File: config.mk
export PLATFORM = asap7
export DESIGN_NAME = i2s_rx_pcm
export DESIGN_NICKNAME = d
export VERILOG_FILES = /design/src/rtl/i2s_pkg.sv /design/src/rtl/i2s_slot_shifter.sv /design/src/rtl/i2s_rx_pcm.sv
export SDC_FILE = /design/constraint.sdc
export NUM_CORES = 1
export LEC_CHECK = 0
export BUFFER_PORTS_ARGS = -buffer_cell BUFx2_ASAP7_75t_R
export CORE_ASPECT_RATIO = 1.4
export CORE_UTILIZATION = 58
export CORNER = TC
export DETAILED_ROUTE_END_ITERATION = 8
export GPL_TIMING_DRIVEN = 1
export PLACE_DENSITY = 0.8
export SLEW_MARGIN = 5
export SYNTH_ARGS = -nofsm -noshare
export SYNTH_HDL_FRONTEND = slang
export SYNTH_SLANG_ARGS = --single-unit
File: constraint.sdc
# times in ps, capacitances in fF
create_clock -name clk -period 340 [get_ports clk]
set_clock_uncertainty 20 [all_clocks]
set_input_delay 68 -clock clk [delete_from_list [all_inputs] [get_ports clk]]
set_output_delay 68 -clock clk [all_outputs]
set_load 0.5 [all_outputs]
File: src/rtl/i2s_pkg.sv
// rtl/i2s_pkg.sv - shared constants, state encoding and width helper for the I2S/LJ receiver
package i2s_pkg;

  localparam int MODE_I2S = 0;
  localparam int MODE_LJ  = 1;

  typedef enum logic [1:0] {
    ST_IDLE  = 2'd0,
    ST_DELAY = 2'd1,
    ST_SHIFT = 2'd2,
    ST_PAD   = 2'd3
  } i2s_state_e;

  function automatic int cnt_width(input int max_val);
    return (max_val < 2) ? 1 : $clog2(max_val + 1);
  endfunction

endpackage

File: src/rtl/i2s_slot_shifter.sv
// rtl/i2s_slot_shifter.sv - MSB-first sample shift register with captured-bit counter
module i2s_slot_shifter
  import i2s_pkg::*;
#(
  parameter int SAMPLE_BITS = 8
) (
  input  logic                   clk,
  input  logic                   reset,
  input  logic                   shift_en,
  input  logic                   clear,
  input  logic                   data_in,
  output logic [SAMPLE_BITS-1:0] sample,
  output logic                   done
);

  localparam int CW = cnt_width(SAMPLE_BITS);
  localparam logic [CW-1:0] LAST = CW'(SAMPLE_BITS - 1);
  localparam logic [CW-1:0] FULL = CW'(SAMPLE_BITS);

  logic [SAMPLE_BITS-1:0] shift_q, shift_d;
  logic [CW-1:0]          cnt_q, cnt_d;

  // sample/done describe the word as it would be with this cycle's bit appended,
  // so the caller can consume a completing slot even while clear restarts it.
  assign sample = {shift_q[SAMPLE_BITS-2:0], data_in};
  assign done   = (cnt_q == LAST);

  always_comb begin
    shift_d = shift_q;
    cnt_d   = cnt_q;
    if (clear) begin
      shift_d = '0;
      cnt_d   = '0;
      if (shift_en) begin
        shift_d = {{(SAMPLE_BITS-1){1'b0}}, data_in};
        cnt_d   = CW'(1);
      end
    end else if (shift_en && cnt_q != FULL) begin
      shift_d = sample;
      cnt_d   = cnt_q + CW'(1);
    end
  end

  always_ff @(posedge clk) begin
    if (reset) begin
      shift_q <= '0;
      cnt_q   <= '0;
    end else begin
      shift_q <= shift_d;
      cnt_q   <= cnt_d;
    end
  end

endmodule

File: src/rtl/i2s_rx_pcm.sv
// rtl/i2s_rx_pcm.sv - I2S/left-justified serial to stereo PCM receiver; I2S_RX_FRAME_ERR_EN enables frame_err
module i2s_rx_pcm
  import i2s_pkg::*;
#(
  parameter int SAMPLE_BITS = 8,
  parameter int SLOT_BITS   = 16,
  parameter int MODE        = 0
) (
  input  logic                   clk,
  input  logic                   reset,
  input  logic                   ws,
  input  logic                   data_in,
  output logic [SAMPLE_BITS-1:0] left_out,
  output logic [SAMPLE_BITS-1:0] right_out,
  output logic                   sample_valid,
  output logic                   frame_err
);

  localparam int SW = cnt_width(SLOT_BITS);
  localparam logic [SW-1:0] SLOT_END = SW'(SLOT_BITS);
  localparam bit LJ = (MODE == MODE_LJ);

  i2s_state_e             state_q, state_d, phase;
  logic [SW-1:0]          slot_cnt_q, slot_cnt_d;
  logic                   prev_ws_q, prev_ws_d;
  logic                   channel_q, channel_d;
  logic                   staged_vld_q, staged_vld_d;
  logic [SAMPLE_BITS-1:0] staged_q, staged_d;
  logic [SAMPLE_BITS-1:0] left_q, left_d, right_q, right_d;
  logic                   valid_q, valid_d;
  logic                   ws_edge, slot_done, sh_done;
  logic [SAMPLE_BITS-1:0] sh_sample;

  assign ws_edge   = (ws != prev_ws_q);
  assign slot_done = (state_q == ST_SHIFT) && sh_done;

  // The edge cycle is the I2S one-bit delay, so DELAY is only ever the role of
  // that cycle; the registered state moves straight on to SHIFT.
  assign phase = ws_edge ? (LJ ? ST_SHIFT : ST_DELAY) : state_q;

  i2s_slot_shifter #(.SAMPLE_BITS(SAMPLE_BITS)) u_shifter (
    .clk      (clk),
    .reset    (reset),
    .shift_en (phase == ST_SHIFT),
    .clear    (ws_edge),
    .data_in  (data_in),
    .sample   (sh_sample),
    .done     (sh_done)
  );

  always_comb begin
    state_d    = state_q;
    slot_cnt_d = slot_cnt_q;
    channel_d  = channel_q;
    prev_ws_d  = ws;
    if (ws_edge) begin
      state_d    = ST_SHIFT;
      slot_cnt_d = SW'(1);
      channel_d  = ws;
    end else if (state_q != ST_IDLE) begin
      if (slot_cnt_q == SLOT_END) begin
        state_d    = ST_IDLE;
        slot_cnt_d = '0;
      end else begin
        slot_cnt_d = slot_cnt_q + SW'(1);
        if (slot_done) state_d = ST_PAD;
      end
    end
  end

  // A right sample is only published when a left one is waiting, keeping pairs atomic.
  always_comb begin
    staged_d     = staged_q;
    staged_vld_d = staged_vld_q;
    left_d       = left_q;
    right_d      = right_q;
    valid_d      = 1'b0;
    if (slot_done) begin
      if (!channel_q) begin
        staged_d     = sh_sample;
        staged_vld_d = 1'b1;
      end else if (staged_vld_q) begin
        left_d       = staged_q;
        right_d      = sh_sample;
        valid_d      = 1'b1;
        staged_vld_d = 1'b0;
      end
    end
  end

  always_ff @(posedge clk) begin
    if (reset) begin
      state_q      <= ST_IDLE;
      slot_cnt_q   <= '0;
      prev_ws_q    <= ws;
      channel_q    <= 1'b0;
      staged_vld_q <= 1'b0;
      staged_q     <= '0;
      left_q       <= '0;
      right_q      <= '0;
      valid_q      <= 1'b0;
    end else begin
      state_q      <= state_d;
      slot_cnt_q   <= slot_cnt_d;
      prev_ws_q    <= prev_ws_d;
      channel_q    <= channel_d;
      staged_vld_q <= staged_vld_d;
      staged_q     <= staged_d;
      left_q       <= left_d;
      right_q      <= right_d;
      valid_q      <= valid_d;
    end
  end

  assign left_out     = left_q;
  assign right_out    = right_q;
  assign sample_valid = valid_q;

`ifdef I2S_RX_FRAME_ERR_EN
  logic frame_err_q, frame_err_d;

  always_comb begin
    frame_err_d = (ws_edge && state_q == ST_SHIFT && !sh_done) ||
                  (!ws_edge && state_q != ST_IDLE && slot_cnt_q == SLOT_END);
  end

  always_ff @(posedge clk) begin
    if (reset) frame_err_q <= 1'b0;
    else       frame_err_q <= frame_err_d;
  end

  assign frame_err = frame_err_q;
`else
  assign frame_err = 1'b0;
`endif

endmodule
File: asap7_excerpts/config.mk
# From asap7/config.mk (excerpt)
# A value set with ?= is a default, which the design's own settings replace.
export DONT_USE_CELLS          = *x1p*_ASAP7* *xp*_ASAP7*
export DONT_USE_CELLS          += SDF* ICG*
export MIN_ROUTING_LAYER       ?= M2
export MIN_CLK_ROUTING_LAYER   ?= M4
export MAX_ROUTING_LAYER       ?= M7
File: asap7_excerpts/tech.lef
# From asap7/lef/asap7_tech_1x_201209.lef (excerpt)
LAYER M1
  TYPE ROUTING ;
  DIRECTION VERTICAL ;
  PITCH 0.036 ;
  WIDTH 0.018 ;
END M1
LAYER M2
  TYPE ROUTING ;
  DIRECTION HORIZONTAL ;
  WIDTH 0.018 ;
  PITCH 0.045 0.036 ;
END M2
LAYER M3
  TYPE ROUTING ;
  DIRECTION VERTICAL ;
  PITCH 0.036 ;
  WIDTH 0.018 ;
END M3
LAYER M4
  TYPE ROUTING ;
  DIRECTION HORIZONTAL ;
  PITCH 0.048 ;
  WIDTH 0.024 ;
END M4
LAYER M5
  TYPE ROUTING ;
  DIRECTION VERTICAL ;
  PITCH 0.048 ;
  WIDTH 0.024 ;
END M5
LAYER M6
  TYPE ROUTING ;
  DIRECTION HORIZONTAL ;
  PITCH 0.064 ;
  WIDTH 0.032 ;
END M6
LAYER M7
  TYPE ROUTING ;
  DIRECTION VERTICAL ;
  PITCH 0.064 ;
  WIDTH 0.032 ;
  TYPE ROUTING ;
  DIRECTION VERTICAL ;
END M7
# From asap7/lef/asap7sc7p5t_28_R_1x_220121a.lef (excerpt)
SITE asap7sc7p5t
  CLASS CORE ;
  SIZE 0.054 BY 0.270 ;
END asap7sc7p5t
File: asap7_excerpts/setRC.tcl
# From asap7/setRC.tcl (excerpt)
# kohm/um and fF/um, for estimates until the routed wires are extracted.
set_layer_rc -layer M2 -resistance 4.62311E-02 -capacitance 1.84542E-01
set_layer_rc -layer M3 -resistance 3.63251E-02 -capacitance 1.53955E-01
set_layer_rc -layer M4 -resistance 2.03083E-02 -capacitance 1.89434E-01
set_layer_rc -layer M5 -resistance 1.93005E-02 -capacitance 1.71593E-01
set_layer_rc -layer M6 -resistance 1.18619E-02 -capacitance 1.76146E-01
set_layer_rc -layer M7 -resistance 1.25311E-02 -capacitance 1.47030E-01
set_wire_rc -signal -resistance 3.23151E-02 -capacitance 1.73323E-01
set_wire_rc -clock -resistance 5.13971E-02 -capacitance 1.44549E-01
File: asap7_excerpts/cells.lib
/* Excerpt of the cell library that the flow read, with its values unchanged. Cells: for some kinds
   of gate, the type with the most total area after synthesis (run 1). Some cells of the worst setup
   path after synthesis (run 1) are included. Some of that path's arcs have their delay table, with
   only the index points near the path's slews and loads. Where several tables fit an arc's edges,
   the slowest sets its delay; tables that set no delay on this path are left out. Further tables
   are examples, with their first few index points only. All files have the units and conditions of
   the first. Everything else is left out. */
/* asap7/lib/NLDM/asap7sc7p5t_INVBUF_RVT_TT_nldm_220122.lib.gz */
library (asap7sc7p5t_INVBUF_RVT_TT_nldm_211120) {
  delay_model : table_lookup;
  capacitive_load_unit (1,ff);
  leakage_power_unit : "1pW";
  time_unit : "1ps";
  voltage_unit : "1V";
  nom_temperature : 25;
  nom_voltage : 0.7;
  operating_conditions (PVT_0P7V_25C) {
    process : 1;
    temperature : 25;
    voltage : 0.7;
  }
  lu_table_template (delay_template_7x7_x1) {
    variable_1 : input_net_transition;
    variable_2 : total_output_net_capacitance;
  }
  cell (BUFx12f_ASAP7_75t_R) {
    area : 0.26244;
    pin (Y) {
      direction : output;
      function : "A";
      max_capacitance : 368.64;
      timing () {
        related_pin : "A";
        timing_sense : positive_unate;
        timing_type : combinational;
        cell_fall (delay_template_7x7_x1) {
          index_1 ("10, 20");
          index_2 ("5.76, 11.52, 23.04");
          values ( \
            "18.1214, 20.4883, 24.4453", \
            "21.6225, 23.9807, 27.9103" \
          );
        }
      }
    }
    pin (A) {
      direction : input;
      capacitance : 2.34288;
      rise_capacitance : 2.34288;
      fall_capacitance : 2.34141;
    }
  }
  cell (BUFx6f_ASAP7_75t_R) {
    area : 0.1458;
    pin (Y) {
      direction : output;
      function : "A";
      max_capacitance : 184.32;
      timing () {
        related_pin : "A";
        timing_sense : positive_unate;
        timing_type : combinational;
        cell_fall (delay_template_7x7_x1) {
          index_1 ("10, 20, 40, 80");
          index_2 ("2.88, 5.76, 11.52, 23.04");
          values ( \
            "17.6858, 19.9362, 23.7036, 30.4251", \
            "21.2604, 23.4789, 27.2467, 33.9522", \
            "27.2737, 29.6023, 33.501, 40.2615", \
            "35.5785, 38.1133, 42.1747, 49.1103" \
          );
        }
      }
    }
    pin (A) {
      direction : input;
      capacitance : 1.20287;
      rise_capacitance : 1.20169;
      fall_capacitance : 1.20287;
    }
  }
  cell (INVx1_ASAP7_75t_R) {
    area : 0.04374;
    leakage_power () {
      value : 51.1588;
    }
    pin (Y) {
      direction : output;
      function : "!A";
      max_capacitance : 46.08;
    }
    pin (A) {
      direction : input;
      capacitance : 0.619928;
      rise_capacitance : 0.619928;
      fall_capacitance : 0.619647;
    }
  }
}
/* asap7/lib/NLDM/asap7sc7p5t_OA_RVT_TT_nldm_211120.lib.gz */
library (asap7sc7p5t_OA_RVT_TT_nldm_211120) {
  lu_table_template (delay_template_7x7_x1) {
    variable_1 : input_net_transition;
    variable_2 : total_output_net_capacitance;
  }
  cell (OA211x2_ASAP7_75t_R) {
    area : 0.11664;
    leakage_power () {
      value : 158.446;
    }
    pin (Y) {
      direction : output;
      function : "(A1 * B * C) + (A2 * B * C)";
      max_capacitance : 92.16;
      timing () {
        related_pin : "B";
        timing_sense : positive_unate;
        timing_type : combinational;
        when : "(A1 * !A2 * C)";
        cell_rise (delay_template_7x7_x1) {
          index_1 ("5, 10, 20");
          index_2 ("1.44, 2.88");
          values ( \
            "26.8818, 31.0281", \
            "28.1596, 32.3016", \
            "30.5514, 34.6914" \
          );
        }
      }
    }
    pin (A1) {
      direction : input;
      capacitance : 0.488092;
      rise_capacitance : 0.483123;
      fall_capacitance : 0.488092;
    }
    pin (A2) {
      direction : input;
      capacitance : 0.516908;
      rise_capacitance : 0.516651;
      fall_capacitance : 0.516908;
    }
    pin (B) {
      direction : input;
      capacitance : 0.393812;
      rise_capacitance : 0.393812;
      fall_capacitance : 0.387549;
    }
    pin (C) {
      direction : input;
      capacitance : 0.404454;
      rise_capacitance : 0.404454;
      fall_capacitance : 0.395856;
    }
  }
}
/* asap7/lib/NLDM/asap7sc7p5t_SEQ_RVT_TT_nldm_220123.lib */
library (asap7sc7p5t_SEQ_RVT_TT_nldm_220123) {
  lu_table_template (delay_template_7x7) {
    variable_1 : input_net_transition;
    variable_2 : total_output_net_capacitance;
  }
  power_lut_template (passive_power_template_7x1) {
    variable_1 : input_transition_time;
  }
  cell (DFFHQNx1_ASAP7_75t_R) {
    area : 0.2916;
    leakage_power () {
      value : 229.737;
    }
    pin (QN) {
      direction : output;
      function : "IQN";
      max_capacitance : 46.08;
      timing () {
        related_pin : "CLK";
        timing_sense : non_unate;
        timing_type : rising_edge;
        cell_fall (delay_template_7x7) {
          index_1 ("5, 10");
          index_2 ("0.72, 1.44, 2.88");
          values ( \
            "45.3965, 50.6291, 58.9449", \
            "47.1353, 52.3665, 60.6831" \
          );
        }
      }
    }
    pin (CLK) {
      direction : input;
      capacitance : 0.474736;
      rise_capacitance : 0.474467;
      fall_capacitance : 0.474736;
      internal_power () {
        when : "(!D * !QN)";
        fall_power (passive_power_template_7x1) {
          index_1 ("5, 10, 20");
          values ( \
            "0.573837, 0.570405, 0.564506" \
          );
        }
      }
    }
    pin (D) {
      direction : input;
      capacitance : 0.558822;
      rise_capacitance : 0.558822;
      fall_capacitance : 0.555706;
    }
    ff (IQN,IQNN) {
      clocked_on : "CLK";
      next_state : "!D";
    }
  }
}
/* asap7/lib/NLDM/asap7sc7p5t_SIMPLE_RVT_TT_nldm_211120.lib.gz */
library (asap7sc7p5t_SIMPLE_RVT_TT_nldm_211120) {
  lu_table_template (delay_template_7x7_x1) {
    variable_1 : input_net_transition;
    variable_2 : total_output_net_capacitance;
  }
  cell (NAND2x1_ASAP7_75t_R) {
    area : 0.08748;
    pin (Y) {
      direction : output;
      function : "(!A) + (!B)";
      max_capacitance : 46.08;
      timing () {
        related_pin : "B";
        timing_sense : negative_unate;
        timing_type : combinational;
        cell_rise (delay_template_7x7_x1) {
          index_1 ("5, 10");
          index_2 ("0.72, 1.44, 2.88");
          values ( \
            "8.419, 11.4826, 17.3441", \
            "10.162, 13.1686, 19.0423" \
          );
        }
      }
    }
    pin (A) {
      direction : input;
      capacitance : 0.990183;
      rise_capacitance : 0.990183;
      fall_capacitance : 0.953971;
    }
    pin (B) {
      direction : input;
      capacitance : 0.990331;
      rise_capacitance : 0.988843;
      fall_capacitance : 0.990331;
    }
  }
  cell (OR3x1_ASAP7_75t_R) {
    area : 0.08748;
    pin (Y) {
      direction : output;
      function : "(A) + (B) + (C)";
      max_capacitance : 46.08;
      timing () {
        related_pin : "A";
        timing_sense : positive_unate;
        timing_type : combinational;
        cell_fall (delay_template_7x7_x1) {
          index_1 ("10, 20");
          index_2 ("0.72, 1.44");
          values ( \
            "26.7856, 30.3813", \
            "29.6559, 33.2429" \
          );
        }
      }
    }
    pin (A) {
      direction : input;
      capacitance : 0.591509;
      rise_capacitance : 0.591509;
      fall_capacitance : 0.589412;
    }
    pin (B) {
      direction : input;
      capacitance : 0.553062;
      rise_capacitance : 0.541743;
      fall_capacitance : 0.553062;
    }
    pin (C) {
      direction : input;
      capacitance : 0.553348;
      rise_capacitance : 0.540973;
      fall_capacitance : 0.553348;
    }
  }
}
* Use of the excerpt's cells after synthesis (run 1)
Cells by type:
- DFFHQNx1 | count 46, area 13.414 um2
- OA211x2 | count 35, area 4.082 um2
- INVx1 | count 39, area 1.706 um2
- NAND2x1 | count 15, area 1.312 um2
- OR3x1 | count 10, area 0.875 um2
- BUFx6f | count 2, area 0.292 um2
- BUFx12f | count 1, area 0.262 um2
- other types (18) | count 61, area 5.657 um2
- all cells | count 209, area 27.600 um2

* Worst setup path after synthesis (run 1), arc by arc
OpenSTA, ideal clock, no wires.
Start of the path: kind register to register, clock arrival at the launching flip-flop 0.0 ps
Arcs:
- DFFHQNx1 | timing arc CLK -> QN, transitions rise -> fall, input transition 0.0 ps, output load 1.20 fF, cell delay 47.2 ps, arrival at the output 47.2 ps
- BUFx6f | timing arc A -> Y, transitions fall -> fall, input transition 22.9 ps, output load 5.61 fF, cell delay 24.3 ps, arrival at the output 71.4 ps
- OR3x1 | timing arc A -> Y, transitions fall -> fall, input transition 11.4 ps, output load 1.02 fF, cell delay 28.7 ps, arrival at the output 100.1 ps
- OR5x1 | timing arc E -> Y, transitions fall -> fall, input transition 14.5 ps, output load 1.20 fF, cell delay 50.4 ps, arrival at the output 150.5 ps
- BUFx6f | timing arc A -> Y, transitions fall -> fall, input transition 19.9 ps, output load 9.27 fF, cell delay 25.7 ps, arrival at the output 176.2 ps
- BUFx12f | timing arc A -> Y, transitions fall -> fall, input transition 15.3 ps, output load 5.69 fF, cell delay 20.0 ps, arrival at the output 196.2 ps
- NAND2x1 | timing arc B -> Y, transitions fall -> rise, input transition 8.6 ps, output load 0.39 fF, cell delay 8.3 ps, arrival at the output 204.5 ps
- OA211x2 | timing arc B -> Y, transitions rise -> rise, input transition 14.8 ps, output load 0.56 fF, cell delay 26.8 ps, arrival at the output 231.3 ps
At the end point: arrival time 231.3 ps, required time 299.9 ps, path slack 68.6 ps

==> flow_metrics.py, run 1 <==
metrics = {
    "layout": {
        "mostFrequentLayoutCells": "46 x DFFHQNx1_ASAP7_75t_R, 39 x INVx1_ASAP7_75t_R, 35 x OA211x2_ASAP7_75t_R, 26 x BUFx2_ASAP7_75t_R, 17 x AO21x1_ASAP7_75t_R",
        "nNetsFinal": 231,
        "antenna-diode-count": 0,
        "layout_commonest_cell": "DFFHQNx1_ASAP7_75t_R",
        "areaGrowthSynthToFinish_pct": 10.2,
        "finalInstanceArea_sq_um": 30.4,
        "layout_cell_share_with_drive_strength_beyond_1": 0.355,
        "final_cells": 286,
    },
    "die": {
        "placementRows": 29,
        "chipHeight_um": 10.2,
        "io-pin-count": 22,
        "fp.coreArea_sq_um": 45.2,
        "initial_utilization": 0.610,
        "die_wd_um": 7.83,
        "floorplan.die_area_sq_um": 79.6,
    },
    "worst_setup_path": {
        "crit_slowest_cell": "DFFHQNx1_ASAP7_75t_R",
        "worst_setup_path_start_kind": "flip-flop",
        "cp_peak_stage_delay_ps": 82,
        "critical_path.endpoint_type": "flip-flop",
        "worst_r2r_dst": "right_out[3]$_SDFFE_PP0P_",
        "cp_data_arrival_time_ps": 309,
        "worstPathCellList": "NOR2x1, AND5x1, BUFx3, AO21x1, OA211x2",
        "worst_reg2reg_setup_slack_ps": 56,
        "setup.worst_path.class": "flip-flop to flip-flop",
        "crit_required_ps": 364,
        "worstPathMaxFanout": 17,
        "r2r.worst_path.cells": 5,
        "r2r_startpoint": "u_shifter.cnt_q[0]$_SDFFE_PP0P_",
    },
    "timing": {
        "timing.max_slew.rel_slack": 0.560,
        "final.setup.tns_ps": 0,
        "final-max-slew-violation-count": 0,
        "setup_viol": 0,
        "max_freq_mhz": 3520,
        "timing.final.ws_setup_ps": 55.7,
        "timing.final.crit_share": 0.836,
        "layout_min_cycle_time_ps": 284,
        "unrepaired_setup_endpoints_after_global_routing": "false",
        "timing_worst_slew_pin_value_ps": 141,
        "timing.final.hold_violations": 0,
    },
    "placement": {
        "dpl.hpwl_um": 310,
        "place_worst_setup_slack_ps": 58.8,
        "place_area_sq_um": 29.7,
        "placed_cells_incl_taps": 277,
        "gp_congestion": 0.481,
        "port-buffer-count": 20,
    },
    "run": {
        "max_capacitance_violation_count": 0,
    },
    "hold_path": {
        "min_from": "reset",
        "min-delay-path-class": "input pin to flip-flop",
        "min_to": "slot_cnt_q[0]$_SDFFE_PP0P_",
        "hold_depth": 2,
    },
    "synthesis": {
        "synth.yosys.warnings": 1,
        "yosys.cell_types.count": 25,
        "seq_area_frac_synth": 0.486,
        "synth.net_count": 213,
        "avgSynthCellArea_sq_um": 0.132,
        "synthesis.instances": 209,
        "syn-cell-area_sq_um": 27.6,
        "ys_ff_latch": 46,
    },
    "pwr": {
        "powerDensity_nw_per_um2": 8410,
        "swShare": 0.248,
        "p_switching_mw": 0.0633,
        "power.internal_mw": 0.193,
        "pwr-share-comb": 0.069,
        "ir_drop_mv": 4.96,
        "share_clk_of_total_power": 0.289,
        "seqPwrFrac": 0.642,
        "total_design_power_mw": 0.256,
        "leakage_nw": 28.5,
    },
    "clock_network": {
        "cts_sinks": 46,
        "cts_buffers": 5,
        "tritoncts": "done",
        "clock_tree.htree_level_count": 2,
        "clk_path_buf_depth": 2,
        "clk_pin_slew_ps": 40,
        "latest_clock_arrival_within_the_worst_skew_pair_ps": 56,
        "cts_root_buffer": "BUFx2_ASAP7_75t_R",
    },
    "routing": {
        "vias_per_cell": 6.04,
        "route.detailed.wl_per_inst_um": 1.44,
        "drt_pre_antenna_iters": 2,
        "ant_nets": 0,
        "drt-initial-drc-count": 26,
        "vias": 1727,
        "drt_drc_violations_left": 0,
        "detail_route.wirelength_um": 411,
    },
    "global_routing": {
        "grt_max_degree": 28,
        "global_route.overflow_total": 0,
        "first_pass_grt_wire_length_um": 686,
        "first_global_vias": 1652,
        "global_route.usage.total": 0.0677,
    },
    "run_status": {
        "outcome": "complete, no violations",
    },
}
-- worst max path at each step --
stage,startpoint,cells past startpoint,to
floorplan,u_shifter.cnt_q[0]$_SDFFE_PP0P_,7,staged_q[7]$_SDFFE_PP0P_
global placement,u_shifter.cnt_q[0]$_SDFFE_PP0P_,5,left_out[6]$_SDFFE_PP0P_
detailed placement,u_shifter.cnt_q[0]$_SDFFE_PP0P_,5,right_out[3]$_SDFFE_PP0P_
CTS,u_shifter.cnt_q[0]$_SDFFE_PP0P_,5,right_out[3]$_SDFFE_PP0P_
global route,u_shifter.cnt_q[0]$_SDFFE_PP0P_,5,staged_q[5]$_SDFFE_PP0P_
finish,u_shifter.cnt_q[0]$_SDFFE_PP0P_,5,right_out[3]$_SDFFE_PP0P_
-- Yosys cell counts --
library cell	number	area (sq um)
OA211x2_ASAP7_75t_R	35	4.08
BUFx2_ASAP7_75t_R	10	0.729
AOI21x1_ASAP7_75t_R	2	0.233
OAI21x1_ASAP7_75t_R	2	0.233
XNOR2x2_ASAP7_75t_R	2	0.321
AND5x1_ASAP7_75t_R	1	0.117
AO21x1_ASAP7_75t_R	17	1.49
OR5x1_ASAP7_75t_R	1	0.117
NOR2x2_ASAP7_75t_R	1	0.146
TIELOx1_ASAP7_75t_R	1	0.0437
BUFx12f_ASAP7_75t_R	1	0.262
NAND2x1_ASAP7_75t_R	15	1.31
NOR2x1_ASAP7_75t_R	4	0.350
INVx1_ASAP7_75t_R	39	1.71
DFFHQNx1_ASAP7_75t_R	46	13.4
BUFx6f_ASAP7_75t_R	2	0.292
MAJx2_ASAP7_75t_R	1	0.131
AND3x1_ASAP7_75t_R	5	0.437
OR2x2_ASAP7_75t_R	1	0.0875
INVx2_ASAP7_75t_R	1	0.0583
OR3x1_ASAP7_75t_R	10	0.875
AND4x1_ASAP7_75t_R	2	0.204
AND2x2_ASAP7_75t_R	4	0.350
OA21x2_ASAP7_75t_R	4	0.408
OR4x1_ASAP7_75t_R	2	0.204
-- critical path, delay by kind of cell, from the launching register on --
family	cells	cell delay, ps
buffers and inverters	1	41
DFF	1	82
and+or+nand+nor	2	76
AOI/OAI and AO/OA	2	52
-- flip-flops by register name, indices dropped and copies added (netlist names) --
signal / flops
staged_q: 8
staged_vld_q: 1
prev_ws_q: 1
u_shifter.cnt_q: 4
slot_cnt_q: 5
left_out: 8
state_q: 2
channel_q: 1
u_shifter.shift_q: 7
right_out: 8
sample_valid: 1
-- power by group through the flow --
stage / clock network (mW) / registers [mW] / logic [mW]
finish: 0.0739 / 0.164 / 0.0177
global route: 0.0789 / 0.164 / 0.0186
CTS: 0.0746 / 0.164 / 0.0176
detailed placement: 0 / 0.172 / 0.0174
global placement: 0 / 0.172 / 0.0170
floorplan: 0 / 0.171 / 0.0165
-- per-layer routing --
layer	global-route usage	vias up	routed length (um)
M1	-	732	-
M2	0.128	909	146
M3	0.153	69	224
M4	0.0225	17	28
M5	0.0227	0	11
M6	0	0	0
M7	0	-	0
-- timing repair --
action / in CTS / in global routing
endpoints found under the hold margin: 1 / 0
hold buffers: 1 / 0
resized for setup: 0 / 0
setup buffers: 0 / 0
-- final cells by class --
cell class              count  area, sq um
clock inverters             2        0.146
clock buffers               6        0.481
inverters                  40         1.76
flip-flops and latches     46         13.4
multi-input cells         109         11.1
tie cells                   1       0.0437
fillers                   230         14.8
well taps                  58         1.69
repair buffers             24         1.79
-- logic make-up (layout without fill, tap and decap cells) --
| group | Yosys count | in the layout | synth area share |
|---|---|---|---|
| xor+xnor | 2 | 2 | 0.0116 |
| buf+inv | 53 | 72 | 0.110 |
| fa+ha+maj | 1 | 1 | 0.00475 |
| compound gates | 60 | 60 | 0.233 |
| simple gates | 46 | 46 | 0.152 |
| other cells | 1 | 1 | 0.00158 |
| flops | 46 | 46 | 0.486 |
-- metrics by stage --
step	utilization	hold WS (ps)
final	0.673	3.97
after global routing	0.673	1.47
after CTS	0.673	3.05
after detailed placement	0.657	49.5
after global placement	0.657	49.0
after floorplan	-	37.4
Power figures use the tool's default switching activity.
==> inputs of run 2 (changes only) <==
ABC_AREA = 1   (was unset)
CORE_UTILIZATION = 54   (was 58)
PLACE_DENSITY = 0.78   (was 0.8)
clock period = 260 ps   (was 340 ps; I/O delays follow)
==> flow_metrics.py, run 2 <==
metrics = {
    "run_status": {
        "outcome": "complete, no violations",
    },
    "clock_network": {
        "latest_clock_arrival_within_the_worst_skew_pair_ps": 56,
        "postCtsResizedCells": 0,
        "clock_tree.htree_level_count": 2,
        "clk_path_buf_depth": 2,
        "post-cts-setup-buffers": 0,
        "cts_buffers": 5,
        "tritoncts": "done",
        "cts_sinks": 46,
        "clk_pin_slew_ps": 42,
        "cts_root_buffer": "BUFx2_ASAP7_75t_R",
    },
    "hold_path": {
        "min_from": "data_in",
        "hold_depth": 3,
        "min_to": "staged_q[0]$_SDFFE_PP0P_",
        "min-delay-path-class": "input pin to flip-flop",
    },
    "pwr": {
        "leakage_nw": 31.6,
        "pwr-share-comb": 0.108,
        "power.internal_mw": 0.253,
        "share_clk_of_total_power": 0.273,
        "p_switching_mw": 0.0923,
        "seqPwrFrac": 0.619,
        "powerDensity_nw_per_um2": 9230,
        "ir_drop_mv": 2.78,
        "swShare": 0.267,
    },
    "worst_setup_path": {
        "cp_data_arrival_time_ps": 270,
        "cp_peak_stage_delay_ps": 74,
        "crit_slowest_cell": "DFFHQNx1_ASAP7_75t_R",
        "worst_r2r_dst": "staged_q[7]$_SDFFE_PP0P_",
        "worst_reg2reg_setup_slack_ps": 11,
        "r2r.worst_path.cells": 6,
        "r2r_startpoint": "u_shifter.cnt_q[1]$_SDFFE_PP0P_",
        "worstPathMaxFanout": 23,
        "worst_setup_path_start_kind": "flip-flop",
        "crit_required_ps": 281,
        "setup.worst_path.class": "flip-flop to flip-flop",
        "crit_top_cell": "NOR2x2_ASAP7_75t_R",
        "worstPathCellList": "NOR2x2, NAND2x2, NOR2x2, BUFx6f, AO21x1, AOI21x1",
        "critical_path.endpoint_type": "flip-flop",
    },
    "timing": {
        "final.setup.tns_ps": 0,
        "whs_ps": 5.21,
        "setup_viol": 0,
        "final-max-slew-violation-count": 0,
        "timing_worst_slew_pin_value_ps": 90.4,
        "timing.final.ws_setup_ps": 10.9,
        "layout_min_cycle_time_ps": 249,
        "timing.final.crit_share": 0.958,
        "timing.final.hold_violations": 0,
        "timing.max_slew.rel_slack": 0.718,
        "unrepaired_setup_endpoints_after_global_routing": "false",
        "max_freq_mhz": 4020,
    },
    "synthesis": {
        "most_frequent_cell_after_synthesis": "DFFHQNx1_ASAP7_75t_R",
        "ys_ff_latch": 46,
        "yosys.cell_types.count": 25,
        "synth.net_count": 255,
        "async_reset_ff_frac": 0,
        "synth_top_cells_by_area": "DFFHQNx1_ASAP7_75t_R 40%, NAND3x1_ASAP7_75t_R 14%, AOI21x1_ASAP7_75t_R 13%",
        "seq_area_frac_synth": 0.401,
        "synth.yosys.warnings": 1,
        "synth.cells.most_frequent": "46 x DFFHQNx1_ASAP7_75t_R, 43 x INVx1_ASAP7_75t_R, 36 x AOI21x1_ASAP7_75t_R",
        "yosysTopAreaCellShare": 0.401,
        "synthesis.instances": 251,
        "avgSynthCellArea_sq_um": 0.133,
        "ys.flop_type": "DFFHQNx1_ASAP7_75t_R",
        "syn-cell-area_sq_um": 33.4,
        "yosys_top_cell_by_area": "DFFHQNx1_ASAP7_75t_R",
    },
    "routing": {
        "vias_per_cell": 5.75,
        "ant_nets": 0,
        "route.detailed.wl_per_inst_um": 1.33,
        "detail_route.wirelength_um": 456,
        "vias": 1978,
        "drt_drc_violations_left": 0,
        "drt-initial-drc-count": 36,
        "drt_pre_antenna_iters": 2,
    },
    "layout": {
        "areaGrowthSynthToFinish_pct": 12.0,
        "final-seq-area_sq_um": 13.4,
        "fillCellCount": 340,
        "finish.utilization": 0.619,
        "multi_input_area_sq_um": 16.6,
        "final_cells": 344,
        "nNetsFinal": 280,
        "antenna-diode-count": 0,
        "mostFrequentLayoutCells": "46 x DFFHQNx1_ASAP7_75t_R, 43 x INVx1_ASAP7_75t_R, 36 x AOI21x1_ASAP7_75t_R, 32 x AO21x1_ASAP7_75t_R, 29 x NAND3x1_ASAP7_75t_R",
        "layout_cell_share_with_drive_strength_beyond_1": 0.225,
        "layout_commonest_cell": "DFFHQNx1_ASAP7_75t_R",
    },
    "die": {
        "placementRows": 34,
        "io-pin-count": 22,
        "fp.coreArea_sq_um": 60.5,
        "die_wd_um": 8.65,
        "chipHeight_um": 11.3,
        "floorplan.die_area_sq_um": 97.8,
        "initial_utilization": 0.553,
    },
    "run": {
        "max_capacitance_violation_count": 0,
    },
    "global_routing": {
        "grt_max_degree": 34,
        "global_route.usage.total": 0.0627,
        "global_route.overflow_total": 0,
        "first_pass_grt_wire_length_um": 800,
        "first_global_vias": 1882,
    },
    "placement": {
        "dpl.hpwl_um": 332,
        "port-buffer-count": 20,
        "place_worst_setup_slack_ps": 17.8,
        "placed_cells_incl_taps": 335,
        "gp_congestion": 0.504,
    },
}
run 2: cell count changes after synthesis, moves of 3 or more:
cell	before	now
INVx1_ASAP7_75t_R	39	43
NAND3x1_ASAP7_75t_R	0	29
BUFx3_ASAP7_75t_R	0	5
OA211x2_ASAP7_75t_R	35	1
NAND2x1_ASAP7_75t_R	15	10
AOI21x1_ASAP7_75t_R	2	36
OR3x1_ASAP7_75t_R	10	1
AO21x1_ASAP7_75t_R	17	32
AND2x2_ASAP7_75t_R	4	7
NOR2x1_ASAP7_75t_R	4	8
run 2: power by group through the flow:
stage / Combinational, mW / Clock, mW / Sequential (mW)
3_3_place_gp: 0.0369 / 0 / 0.224
6_report: 0.0375 / 0.0943 / 0.214
2_1_floorplan: 0.0307 / 0 / 0.224
3_5_place_dp: 0.0371 / 0 / 0.224
4_1_cts: 0.0377 / 0.0952 / 0.214
5_1_grt: 0.0394 / 0.101 / 0.214
run 2: per-layer routing:
metal | part of all wire | wire length [um] | GRT usage
M7 | 0 | 0 | 0
M6 | 0 | 0 | 0
M5 | 0.035 | 16 | 0.0240
M4 | 0.046 | 21 | 0.0187
M3 | 0.54 | 244 | 0.137
M2 | 0.38 | 174 | 0.124
run 2: cells by family after synthesis:
logic type / count (synthesis) / share of synthesized area
compound gates: 78 / 0.244
simple gates: 63 / 0.239
buf+inv: 60 / 0.0999
flops: 46 / 0.401
xor+xnor: 3 / 0.0144
other cells: 1 / 0.00131
run 2: repair_timing:
| action | in CTS | in global routing |
|---|---|---|
| endpoints found under the setup margin | 0 | 0 |
| hold buffers | 2 | 0 |
| endpoints found under the hold margin | 1 | 0 |
run 2: worst max-delay path by stage:
stage | cells past startpoint | to | slack [ps] | start
after detailed placement | 5 | u_shifter.shift_q[5]$_SDFFE_PP0P_ | 18 | ws
after floorplan | 6 | left_out[6]$_SDFFE_PP0P_ | 25 | u_shifter.cnt_q[0]$_SDFFE_PP0P_
final | 6 | staged_q[7]$_SDFFE_PP0P_ | 11 | u_shifter.cnt_q[1]$_SDFFE_PP0P_
after CTS | 6 | staged_q[7]$_SDFFE_PP0P_ | 12 | u_shifter.cnt_q[1]$_SDFFE_PP0P_
after global placement | 5 | u_shifter.cnt_q[2]$_SDFFE_PP0P_ | 20 | ws
after global routing | 6 | staged_q[7]$_SDFFE_PP0P_ | 0.4 | u_shifter.cnt_q[1]$_SDFFE_PP0P_
run 2: critical path, delay by kind of cell, from the launching register on:
family	cells	cell delay [ps]
AOI/OAI and AO/OA	2	43
and+or+nand+nor	3	60
DFF	1	74
buffers and inverters	1	32
run 2: through the flow:
step | power [mW] | area, sq um
CTS | 0.347 | 37.5
global route | 0.355 | 37.5
global placement | 0.261 | 36.8
detailed placement | 0.261 | 36.8
floorplan | 0.254 | 33.4
finish | 0.346 | 37.5
run 2: area by class of cell:
cell class,instances,area share
tie,1,0.00117
tap,68,0.0529
inverter,44,0.0518
timing repair buffer,34,0.0771
multi-input combinational,144,0.444
clock inverter,1,0.00195
sequential,46,0.358
clock buffer,6,0.0128
==> inputs of run 3 (changes only) <==
CORE_UTILIZATION = 59   (was 54)
PLACE_DENSITY = 0.81   (was 0.78)
clock period = 240 ps   (was 260 ps; I/O delays follow)
==> flow_metrics.py, run 3 (synthesized netlist as in run 2, its figures left out) <==
metrics = {
    "timing": {
        "timing.final.hold_violations": 0,
        "unrepaired_setup_endpoints_after_global_routing": "true",
        "max_freq_mhz": 4240,
        "timing.final.ws_setup_ps": 4.01,
        "whs_ps": 8.26,
        "timing.max_slew.rel_slack": 0.614,
        "timing.final.crit_share": 0.983,
        "setup_viol": 0,
        "layout_min_cycle_time_ps": 236,
        "final.setup.tns_ps": 0,
        "final-max-slew-violation-count": 0,
        "timing_worst_slew_pin_value_ps": 124,
    },
    "pwr": {
        "power.internal_mw": 0.276,
        "leakage_nw": 33.4,
        "share_clk_of_total_power": 0.269,
        "p_switching_mw": 0.0993,
        "ir_drop_mv": 2.80,
        "pwr-share-comb": 0.113,
        "total_design_power_mw": 0.376,
        "powerDensity_nw_per_um2": 9830,
        "swShare": 0.264,
        "seqPwrFrac": 0.617,
    },
    "routing": {
        "route.detailed.wl_per_inst_um": 1.36,
        "m2_wire_length_um": 166,
        "detail_route.wirelength_um": 476,
        "drt-initial-drc-count": 21,
        "vias_per_cell": 5.84,
        "drt_pre_antenna_iters": 3,
        "highest-signal-layer": "M5",
        "dr_wl_m3_um": 272,
        "vias": 2044,
        "detailroute.wirelength.m4_um": 26,
        "ant_nets": 0,
        "drt_drc_violations_left": 0,
    },
    "placement": {
        "place_worst_setup_slack_ps": 7.44,
        "dpl.hpwl_um": 369,
        "gp_congestion": 0.512,
        "place_area_sq_um": 37.2,
        "port-buffer-count": 20,
    },
    "layout": {
        "mostFrequentLayoutCells": "46 x DFFHQNx1_ASAP7_75t_R, 43 x INVx1_ASAP7_75t_R, 36 x AOI21x1_ASAP7_75t_R, 32 x AO21x1_ASAP7_75t_R, 30 x BUFx2_ASAP7_75t_R",
        "areaGrowthSynthToFinish_pct": 14.3,
        "finalInstanceArea_sq_um": 38.2,
        "nNetsFinal": 289,
        "antenna-diode-count": 0,
        "layout_commonest_cell": "DFFHQNx1_ASAP7_75t_R",
        "layout_cell_share_with_drive_strength_beyond_1": 0.252,
    },
    "hold_path": {
        "hold_depth": 3,
        "min-delay-path-class": "input pin to flip-flop",
    },
    "die": {
        "floorplan.die_area_sq_um": 91.2,
        "io-pin-count": 22,
        "chipHeight_um": 10.9,
        "die_wd_um": 8.36,
        "initial_utilization": 0.612,
        "fp.coreArea_sq_um": 54.6,
        "placementRows": 32,
    },
    "global_routing": {
        "first_pass_grt_wire_length_um": 831,
        "first_global_vias": 2018,
        "global_route.usage.total": 0.0697,
        "global_route.overflow_total": 0,
        "grt_max_degree": 33,
    },
    "clock_network": {
        "cts_root_buffer": "BUFx2_ASAP7_75t_R",
        "clock_tree.htree_level_count": 2,
        "cts_buffers": 5,
        "tritoncts": "done",
        "cts_sinks": 46,
        "latest_clock_arrival_within_the_worst_skew_pair_ps": 55,
        "clk_pin_slew_ps": 40,
        "clk_path_buf_depth": 2,
    },
    "worst_setup_path": {
        "cp_data_arrival_time_ps": 255,
        "worst_setup_path_start_kind": "flip-flop",
        "crit_required_ps": 259,
        "r2r.worst_path.cells": 6,
        "setup.worst_path.class": "flip-flop to flip-flop",
        "critical_path.endpoint_type": "flip-flop",
        "worstPathMaxFanout": 11,
    },
    "run": {
        "max_capacitance_violation_count": 0,
    },
    "run_status": {
        "outcome": "complete, no violations",
    },
}
## run 3: cell count changes in the layout (fill, tap and decap cells not counted)
cell                change
BUFx2_ASAP7_75t_R       +3
BUFx3_ASAP7_75t_R       +7
BUFx4f_ASAP7_75t_R      -1
BUFx6f_ASAP7_75t_R      +1
## run 3: path summary, 6_finish.rpt
check / from / to / slack, ps
min: ws / prev_ws_q$_DFF_P_ / 8
max reg2reg: u_shifter.cnt_q[0]$_SDFFE_PP0P_ / staged_q[7]$_SDFFE_PP0P_ / 4
min reg2reg: u_shifter.shift_q[6]$_SDFFE_PP0P_ / u_shifter.shift_q[6]$_SDFFE_PP0P_ / 32
max: u_shifter.cnt_q[0]$_SDFFE_PP0P_ / staged_q[7]$_SDFFE_PP0P_ / 4
## run 3: final cells by class
| class | count | area, sq um |
|---|---|---|
| Clock buffer | 7 | 0.510 |
| Clock inverter | 1 | 0.0729 |
| Fill cell | 313 | 16.4 |
| Inverter | 44 | 1.94 |
| Multi-Input combinational cell | 144 | 16.6 |
| Sequential cell | 46 | 13.4 |
| Tap cell | 64 | 1.87 |
| Tie cell | 1 | 0.0437 |
| Timing Repair Buffer | 43 | 3.72 |
## run 3: through the flow
| stage | util | instances |
|---|---|---|
| floorplan | - | 251 |
| global placement | 0.682 | 337 |
| detailed placement | 0.682 | 337 |
| CTS | 0.697 | 348 |
| global route | 0.700 | 350 |
| finish | 0.700 | 350 |
## run 3: power by group through the flow
stage	clock [mW]	combinational (mW)	sequential, mW
floorplan	0	0.0333	0.242
global placement	0	0.0413	0.242
detailed placement	0	0.0418	0.242
CTS	0.104	0.0424	0.232
global route	0.108	0.0444	0.232
finish	0.101	0.0425	0.232
## run 3: what timing repair did
action,4_1_cts,5_1_grt
setup endpoints to repair,3,24
gates resized for setup,0,0
hold endpoints to repair,2,1
setup buffers,1,1
hold buffers,2,1
## run 3: metal layers
layer | global-route usage | up-vias
M4 | 0.0219 | 16
M2 | 0.131 | 1100
M7 | 0 | -
M5 | 0.0207 | 0
M3 | 0.162 | 56
M1 | - | 872
M6 | 0 | 0
## run 3: critical path, stage by stage (launching register included)
cell and delay [ps]:
DFFHQNx1_ASAP7_75t_R 68, NOR2x2_ASAP7_75t_R 21, NAND2x2_ASAP7_75t_R 17, NOR2x2_ASAP7_75t_R 24, BUFx6f_ASAP7_75t_R 30, AO21x1_ASAP7_75t_R 26, AOI21x1_ASAP7_75t_R 12
